File: src/rtl/mod_n_counter.sv
// Parametrised modulo-N up/down counter with parallel load, wrap or saturate
// at the limits, combinational terminal count, sticky overflow and a Gray copy.
module mod_n_counter #(
    parameter int N        = 4,
    parameter int MODULUS  = 16,
    parameter bit SATURATE = 1'b0
) (
    input  logic         clk,
    input  logic         reset,
    input  logic         en,
    input  logic         up_dn,
    input  logic         load,
    input  logic [N-1:0] d,
    input  logic         clr_ovf,
    output logic [N-1:0] Q,
    output logic [N-1:0] Q_gray,
    output logic         tc,
    output logic         ovf
);

    if (MODULUS < 2 || MODULUS > (1 << N)) begin : g_bad_modulus
        $error("mod_n_counter: MODULUS must satisfy 2 <= MODULUS <= 2**N");
    end

    localparam logic [N-1:0] MAX_COUNT = N'(MODULUS - 1);

    logic         at_max;
    logic         at_zero;
    logic         limit_hit;
    logic [N-1:0] load_value;
    logic [N-1:0] q_next;
    logic         ovf_next;

    // A limit event is an enabled count step that would leave the range;
    // load pre-empts counting, so it also masks tc and the overflow set.
    always_comb begin
        at_max     = (Q == MAX_COUNT);
        at_zero    = (Q == '0);
        limit_hit  = en & ~load & (up_dn ? at_max : at_zero);
        tc         = limit_hit;
        load_value = (d > MAX_COUNT) ? MAX_COUNT : d;
        q_next     = Q;
        if (load) begin
            q_next = load_value;
        end else if (en) begin
            if (up_dn) begin
                if (at_max) begin
                    q_next = SATURATE ? Q : '0;
                end else begin
                    q_next = Q + 1'b1;
                end
            end else begin
                if (at_zero) begin
                    q_next = SATURATE ? Q : MAX_COUNT;
                end else begin
                    q_next = Q - 1'b1;
                end
            end
        end
        ovf_next = limit_hit | (ovf & ~clr_ovf);
    end

    // Gray is derived from the next binary value so both registers agree.
    always_ff @(posedge clk) begin
        if (reset) begin
            Q      <= '0;
            Q_gray <= '0;
            ovf    <= 1'b0;
        end else begin
            Q      <= q_next;
            Q_gray <= q_next ^ (q_next >> 1);
            ovf    <= ovf_next;
        end
    end

endmodule

File: config.mk
export PLATFORM = asap7
export DESIGN_NAME = mod_n_counter
export DESIGN_NICKNAME = d
export VERILOG_FILES = /design/src/rtl/mod_n_counter.sv
export SDC_FILE = /design/constraint.sdc
export NUM_CORES = 1
export LEC_CHECK = 0
export BUFFER_PORTS_ARGS = -buffer_cell BUFx4_ASAP7_75t_R
export CAP_MARGIN = 5
export CORE_AREA = 0.5 0.5 4.6 4.8
export CORNER = TC
export DETAILED_ROUTE_END_ITERATION = 10
export DIE_AREA = 0 0 5.1 5.3
export HOLD_SLACK_MARGIN = 12.0
export PLACE_DENSITY = 0.74
export SYNTH_ARGS = -nofsm -noshare
export SYNTH_HDL_FRONTEND = slang
export SYNTH_SLANG_ARGS = --single-unit
export TNS_END_PERCENT = 10
File: constraint.sdc
# times in ps, capacitances in fF
create_clock -name clk -period 340 [get_ports clk]
set_input_delay 0 -clock clk [delete_from_list [all_inputs] [get_ports clk]]
set_output_delay 0 -clock clk [all_outputs]
set_load 2 [all_outputs]
# After elaboration in Yosys (flattened, before gate mapping)
# Cells that the tools add are included.
[word_totals]
memories = 0
elab_cells = 20
inputBits = 10
mem_bits_rw = 0
mem_bits_ro = 0
latchBits = 0
regBits = 9
[op_classes]
eq_ne = 1
reduce_logical = 1
mul = 0
mux = 6
bitwise_logic = 7
div_mod_pow = 0
order_cmp = 0
shifts = 0
n_addsub = 2
[ops]
columns = ["op", "n"]
rows = [
  ["4-bit two-way mux", 5],
  ["4-bit by 1-bit adder with 4-bit output (second input constant)", 1],
  ["4-bit equality test (second input constant)", 1],
  ["4-bit zero test", 1],
  ["4-bit by 1-bit subtractor with 4-bit output (second input constant)", 1],
  ["4-bit by 3-bit bitwise XOR with 4-bit output", 1],
  ["1-bit bitwise AND", 3],
  ["1-bit NOT", 2],
  ["1-bit two-way mux", 1],
  ["1-bit bitwise OR", 1],
]

# Depth between registers and ports, before layout
# Gate-level depths: netlist of the first run.
[depth]
depth_word = 6
mapped_depth = 7
mapped_depth_nobuf = 6

# Least setup slack after synthesis of the first run
# Ideal clock, no wire load.
[synth_path]
path_type = "register -> register"
start = "reg Q[1]"
end = "reg Q_gray[2]"
path_stages_with_launch = 7
arrival_time_ps = 230.9
period_less_slack_ps = 246.0
path_slack_ps = 94.0
setup_ps = 15.1
path_buffers = 0
path_cell_list = "DFFHQNx1 -> INVx8 -> AND4x2 -> OR4x1 -> OA221x2 -> XOR2x2 -> AND2x4"
[synth_between]
elab_chain_cells = 6
elab_cells_between_ends = 10
classes_between = "2 x add/sub; 1 x eq/ne; 5 x mux; 1 x bitwise; 1 x reduce/logical"
[synth_rtl]
columns = ["element", "line", "rtl"]
rows = [
  ["start: declaration", "15", "output logic [N-1:0] Q,"],
  ["start signal: assignment", "70", "Q <= q_next;"],
  ["4-bit by 1-bit subtractor with 4-bit output (tied with other cells)", "56", "q_next = Q - 1'b1;"],
  ["4-bit two-way mux, on equally long branches", "53, 47", ""],
  ["4-bit two-way mux *", "46", "if (up_dn) begin"],
  ["4-bit two-way mux *", "45", "end else if (en) begin"],
  ["4-bit two-way mux *", "43", "if (load) begin"],
  ["4-bit by 3-bit bitwise XOR with 4-bit output *", "71", "Q_gray <= q_next ^ (q_next >> 1);"],
  ["end signal: assignment", "71", ""],
  ["end: declaration", "16", "output logic [N-1:0] Q_gray,"],
]
# Mark *: on every way between the ends. The rest lies on a longest branch, timed or not.
# A chain may end at the register's enable or synchronous reset.

# Worst setup path in the final report of the first run
[layout_path]
start = "reg Q[1]"
end = "out tc"
[layout_between]
elab_chain_cells = 3
elab_cells_between_ends = 4
classes_between = "1 x eq/ne; 1 x mux; 1 x bitwise; 1 x reduce/logical"
[layout_rtl]
columns = ["element", "line", "rtl"]
rows = [
  ["4-bit equality test or 4-bit zero test (tied branches)", "37, 38", ""],
  ["1-bit two-way mux *", "39", "limit_hit = en & ~load & (up_dn ? at_max : at_zero);"],
  ["1-bit bitwise AND *", "39", ""],
  ["end: declaration", "17", "output logic tc,"],
]
# Marked as above.

==> results.txt, run 1 <==
The number of max-slew violations in the final report is 0, and the relative slew slack is 79.5%. The post-cts repair resize count was 0. The placed wire-length estimate after detailed placement is 102 um, and the sum of M3 wire segment lengths after detailed routing is 65 um. Of the available clock period, the critical path in the final layout requires 76.9%. The run finished with clean final reports. The number of buffers and inverters on the critical path is 1, and the largest fanout of any net on the critical path is 3. In this run the core area contains 15 standard-cell rows. After synthesis, the largest family of logic cells by area is simple AND/OR/NAND/NOR gates. The worst hold path begins at load. The pin count of the biggest net entering global routing was 10. The total of buffers placed on input and output ports came out at 19. For this design the top-level I/O count stands at 20. The final hold violation count was 0. For this design, the slowest cell found on the critical path is DFFHQNx1. After clock tree synthesis, the flow added hold-fix buffers numbering 4. The tools report the number of H-tree levels as 1.

Ranked by instance count, the synthesized netlist is headed by 8 x DFFHQNx1, 8 x INVx1, 5 x AND2x2. The minimum period implied by the final worst setup slack was 261 ps. The proportion of netlist area held by the largest area contributor was 31.4%.

The type of the worst min-delay path is in2reg. The post-detailed-route via-to-cell ratio was 4.96; the die footprint was 27.0 um^2. The depth of the most critical reg-to-reg path was 6; the maximum clock frequency was 3.82 GHz.

The tools report the core area as 16.4 um^2. Critical path class: reg2out. The number of library cell types mapped by synthesis is 24.

The endpoint identified for the worst register-to-register timing path is Q_gray[2]. The synthesized netlist devotes 11.4% of its cell area to compound gates. Hold is met by 12.3 ps. The tools report the summed instance area of the synthesized netlist as 7.42 um^2.

For this run, the detailed router's first-pass iteration total came to 2. The final worst-path setup slack was 78.5 ps. The worst setup path is launched from a register. The number of antenna diodes in the final layout is 0.

Biggest area consumer among synthesized cells: DFFHQNx1. The aggregate negative setup slack is 0 ps. Setup repair after global routing left no endpoint under its margin. The most common flop cell mapped by yosys was DFFHQNx1.

The worst register-to-register path has a setup slack of 88 ps. The largest single stage delay on the critical path is 77 ps. Counting tap cells, the placed design contains a total of 105 instances. For the layout filler cell count, the log shows 89.

Maximum vdd ir drop: 0.00177 V. The number of warning messages in the yosys log was 1. The actual slew at the worst max-slew pin was 65.6 ps; the clock latency reported for the late side of the worst-skew pair was 38 ps. Counting flops and latches in the post-synthesis netlist gives 8.

The ratio of cells with drive above 1 in the final layout was 61.0%; the xor and xnor fraction of the mapped netlist area was 13.6%. The die is 5.10 um wide. Sequential elements use 31.4% of the synthesized area. Routability-driven placement finished with a final weighted congestion of 0.479. The finished layout holds 112 standard cells, fillers aside. Clock tree synthesis inserted a total of 3 buffers. Each instance of the synthesized netlist takes up on average 0.128 um^2. The clock passes through at most 2 buffers.

The hold path endpoint was Q[0]. Dividing the detail-routed wire length by the instance count gives 1.10 um. STA puts the critical path data arrival time at 261 ps.

Summing the areas of all fa, ha and maj instances in the mapped netlist gives 0% of the synthesized area. Total nets after synthesis: 68. The synthesized-area fraction occupied by and/or/nand/nor cells was 32.0%; the detailed-route DRC error count was 0. After detailed routing, the M4 layer carries 10 um of wire. For this run, asynchronously set or reset flops after synthesis account for 0%.

The detailed router finished its first iteration with 6 violations. The final layout net count is 94. The run gives 0.0000833 W as the total power after layout. Along the worst hold path, the cell count comes to 3.

After detailed routing, the wire length on M2 is 42 um. The logs give 221 um for the global-route wire length before repair and 89.3 ps for the pre-CTS setup slack. The total number of vias was 556; the total length of routed wires was 123 um.

At the worst endpoint, the required time is 340 ps. The post-synthesis instance total is 58. The gate family responsible for the most delay along the worst path is simple AND/OR/NAND/NOR gates. For the number of nets still failing antenna checks after routing, the log shows 0. The worst register-to-register path begins at Q[1].

The post-CTS repair timing setup buffer count is 0. Walking the worst path, the cells encountered are AND4x2 > AND2x2 > AO21x1 > AND3x2 > BUFx4. After global routing the overflow that remains totals 0. CTS placed an instance of BUFx2 at the clock tree root. After clock tree synthesis, the clock-pin slew on the worst setup and hold paths is 15 ps. The run gives 2.24 ps as the clock tree skew after final layout. The run gives 7.02% as the overall routing resource usage. Sorting the synthesized cells by area gives the leading types as DFFHQNx1 31%, XOR2x2 6.5%, AND4x2 6.3%. The initial utilization of the core area, before any placement, comes to 45.2%. The vertical extent of the die is 5.30 um. Counting every sink on the clock net gives 8. Across the run, the number of max-cap violations was 0. Setup violations remaining at the end of the flow were counted as 0. For this design the static power due to leakage is 9.38 nW. The areal power density over the cells came out at 7910 nW/um^2.

The growth of design area from synthesis to finish was 41.9%. STA classifies the critical path endpoint as an output port. The via count of the first global-routing pass came out at 555.

TritonCTS built the clock tree.
-- layer usage --
| layer | part of all wire (%) | vias to the layer above | GRT usage [%] |
|---|---|---|---|
| M3 | 53 | 23 | 14.0 |
| M4 | 8.1 | 13 | 4.42 |
| M6 | 0 | 0 | 0 |
| M7 | 0 | - | 0 |
| M1 | - | 229 | - |
| M2 | 34 | 291 | 13.8 |
| M5 | 3.3 | 0 | 2.33 |
-- power breakdown --
group / switching (W) / internal (W)
Clock: 0.00000898 / 0.00000900
Combinational: 0.0000124 / 0.0000188
Sequential: 0.00000218 / 0.0000318
Total: 0.0000236 / 0.0000597
-- layout by cell type, fill, tap and decap left out --
| cell type | instances |
|---|---|
| OR4x1 | 2 |
| BUFx2 | 7 |
| XOR2x1 | 1 |
| AND2x2 | 5 |
| OR2x2 | 1 |
| NAND2x1 | 2 |
| BUFx4 | 19 |
| OA221x2 | 1 |
| XOR2x2 | 3 |
| AND2x4 | 2 |
| DFFHQNx1 | 8 |
| INVx8 | 1 |
| OA21x2 | 4 |
| OAI21x1 | 1 |
| AO21x1 | 1 |
| AND3x2 | 1 |
| AND3x1 | 2 |
| NOR2x1 | 4 |
| OR3x1 | 1 |
| INVx1 | 8 |
| INVx2 | 1 |
| XNOR2x1 | 2 |
| AND4x2 | 4 |
| INVx4 | 1 |
-- stage by stage --
stage               cell area (um^2)  util (%)
CTS                             10.5      64.2
detailed placement              10.0      61.1
floorplan                       7.42         -
global placement                10.0      61.1
global route                    10.5      64.2
finish                          10.5      64.2
-- state kept, by name (all words and copies together), names as in the netlist --
name and cells:
Q 4, Q_gray 3, ovf 1
-- worst min-delay path: stages --
cell    delay (ps)
BUFx4           25
OA21x2          27
NOR2x1          10
-- final cells by class --
class                   instances  area [um^2]  area share [%]
well taps                      30        0.875            8.31
multi-input cells              37         4.23            40.2
clock buffers                   3        0.219            2.08
inverters                      11        0.642            6.09
flip-flops and latches          8         2.33            22.2
repair buffers                 23         2.23            21.2
-- logic make-up (layout without fill, tap and decap cells) --
group | count (synthesis) | in the layout
buffers and inverters | 13 | 37
AND/OR/NAND/NOR | 24 | 24
AO/OA/AOI/OAI | 7 | 7
XOR/XNOR | 6 | 6
flip-flops | 8 | 8
-- worst max-delay path by stage --
stage          startpoint        end  cells past startpoint
4_1_cts              Q[1]         tc                      5
3_5_place_dp         Q[1]  Q_gray[2]                      6
6_report             Q[1]         tc                      5
5_1_grt              Q[1]         tc                      5
3_3_place_gp         Q[1]  Q_gray[2]                      6
2_1_floorplan        Q[1]  Q_gray[2]                      6
Note: power is estimated with default switching activity, not from simulation.
==> run 2: changes to the inputs <==
Settings changed: CORE_AREA 0.5 0.5 4.6 4.8 to default, CORE_MARGIN from default to 0.5, CORE_UTILIZATION from default to 44, DIE_AREA 0 0 5.1 5.3 to default, PLACE_DENSITY 0.74 to 0.75.
Clock period 340 ps to 230 ps, I/O delays scaled along.
==> results.txt, run 2 (synthesis gave the netlist of run 1 again) <==
The run finished, with violations left. The first TritonRoute pass finished after 3 iterations. For this design, the sink count on the clock tree is 8.

In the layout the commonest cells are 18 x BUFx4, 9 x BUFx2, 8 x INVx1. The die width was 5.11 um; the total length of routed wires was 122 um. For this design the ratio of total power to cell area is 11900 nW/um^2. The logs give 242 ps for the data arrival time of the critical path and 7.25% for the overall routing resource usage. The tools report the via count of the first global-routing pass as 548.

The kind of cell with the highest combined delay along the critical path is simple AND/OR/NAND/NOR gates. The final worst-path setup slack was -11.9 ps; the growth of design area from synthesis to finish was 52.7%. The repair_antennas step left the layout with diodes totalling 0.

I/O pin total: 20. The core region is 16.4 um^2. For the number of H-tree levels, the log shows 1. The final cell utilization of the core is 69.1%. IR analysis of the VDD net gives a maximum drop of 0.00272 V. Setup total negative slack on the finished layout was measured at -47.0 ps. STA classifies the critical path endpoint as an output port. Dividing the detail-routed wire length by the instance count gives 1.02 um.

The die is 5.11 um tall. For this configuration, the core starts out at a cell density of 45.2%. The first global-routing pass estimated 205 um of wire. The total number of placement rows is 15. The die covers 26.1 um^2. The critical path goes through AND4x2 > AND2x2 > AO21x1 > AND3x2 > BUFx6f. The worst hold path was traced through 4 stages. Setup repair after global routing could not meet its margin everywhere. Longest individual stage delay on the worst path: 73 ps. Dividing the final minimum period by the clock period gives 105%. The worst hold-check slack is 14.6 ps, and the total number of vias is 578. Using the TritonRoute via totals, the vias-per-cell ratio works out to 4.82. The worst pin sits at a relative slew slack of 86.5%. At the placement stage, the worst setup path has a slack of -15.4 ps. The number of buffers and inverters on the critical path was 1. The clock reaches the later pin of the worst-skew pair after 39 ps. Number of max-capacitance violations reported: 0.

For this design, the slowest cell found on the critical path is DFFHQNx2. The tools report the root buffer cell as BUFx2. The largest registers in the layout are Q: 4 flops, Q_gray: 3 flops, ovf: 1 flops.

Power comes to 0.000134 W. For this run the aggregate overflow at the end of global routing stands at 0. In this run the deepest clock path goes through 2 buffers. Hold path startpoint: reset. For the data required time at the worst endpoint, the log shows 230 ps.

The critical path is of the reg2out type. The clock tree skew after final layout was 2.98 ps. Largest register by flop count: Q. For the pin with the worst max-slew slack, the measured transition is 43.2 ps. The minimum period implied by the final worst setup slack is 242 ps. TritonCTS built the clock tree.

The library cell used most frequently in the layout, excluding fill and tap cells, is BUFx4. The logs give 1 for the violation count after the first detailed-route iteration and 10 for the pin count of the biggest net entering global routing. The checks that failed: setup timing. At the end of the flow, the number of nets in the layout was 101.

The global placement routability congestion is 0.528. Summed over all nets, the half-perimeter wirelength after detailed placement is 93.7 um. The launch instance of the worst register-to-register path was Q[1]. The type of origin of the critical path was a register. Setup violations remaining at the end of the flow were counted as 5.

The tools report the critical register-to-register path endpoint as Q_gray[1]. Of the cells placed in the final design, the portion with a size suffix greater than 1 is 66.7%. For flop-to-flop paths, the worst setup slack is -11 ps.

Clock-pin slew was measured on the worst setup and hold paths at 15 ps. The number of max-slew violations in the final report was 0; the flip-flop count of the largest register after layout was 4. The tools report the maximum clock frequency as 4.13 GHz. Of all nets on the critical path, the largest fanout is 3. For the final hold violation count, the log shows 0. For this run, design rule violations remaining after detail routing come to 0.

Depth of the most critical reg-to-reg path: 7. The total of buffers placed on input and output ports was 19; the leakage dissipation was 10.7 nW. The worst hold path belongs to the class in2reg. The number of clock buffers added by TritonCTS is 3. The tools report the hold path endpoint as Q[1]. Once detail routing completed, the nets flagged for antenna violations numbered 0.
## run 2: cell count changes in the layout (fill, tap and decap cells not counted), sizes merged
cell  before  now
BUF       26   34
## run 2: tightest hold or removal path: cells and delay by family
family                 cells  cell delay [ps]
buffers and inverters      3               54
and+or+nand+nor            1               12
## run 2: worst max path at each step
stage | startpoint | to | slack [ps] | cells past startpoint
final | Q[1] | tc | -12 | 5
after global routing | Q[0] | Q_gray[2] | -17 | 6
after CTS | Q[0] | Q_gray[2] | -13 | 6
after detailed placement | Q[0] | Q_gray[1] | -15 | 6
after global placement | Q[0] | Q_gray[1] | -16 | 6
after floorplan | Q[0] | Q_gray[2] | -12 | 6
## run 2: through the flow
step	cells	instance area (um^2)
5_1_grt	120	11.3
3_3_place_gp	108	10.3
6_report	120	11.3
3_5_place_dp	108	10.3
2_1_floorplan	58	7.44
4_1_cts	119	11.2
## run 2: per-layer routing
layer	GRT usage (%)	share of wire [%]	vias to the layer above	routed length, um
M7	0	0	-	0
M6	0	0	0	0
M5	1.90	3.3	0	4
M4	4.59	11	15	13
M3	15.0	52	34	64
M2	13.7	33	285	40
M1	-	-	244	-
## run 2: area by class of cell
type	count	area [um^2]
Sequential cell	8	2.36
Tap cell	30	0.875
Fill cell	97	5.07
Clock buffer	4	0.292
Inverter	11	0.642
Multi-Input combinational cell	37	4.23
Timing Repair Buffer	30	2.93
## run 2: timing repair
action	CTS	global route
gates resized for setup	3	0
hold buffers	5	0
hold endpoints to repair	6	0
endpoints found under the setup margin	5	5
setup buffers	2	1
pin swaps	7	5
gates cloned	0	0
## run 2: where the power goes
part           total [W]  switching [W]  leakage, nW  internal [W]
sequential     0.0000504     0.00000325         1.92     0.0000472
combinational  0.0000513      0.0000193         8.50     0.0000320
clock          0.0000327      0.0000151        0.273     0.0000175
total           0.000134      0.0000378         10.7     0.0000966
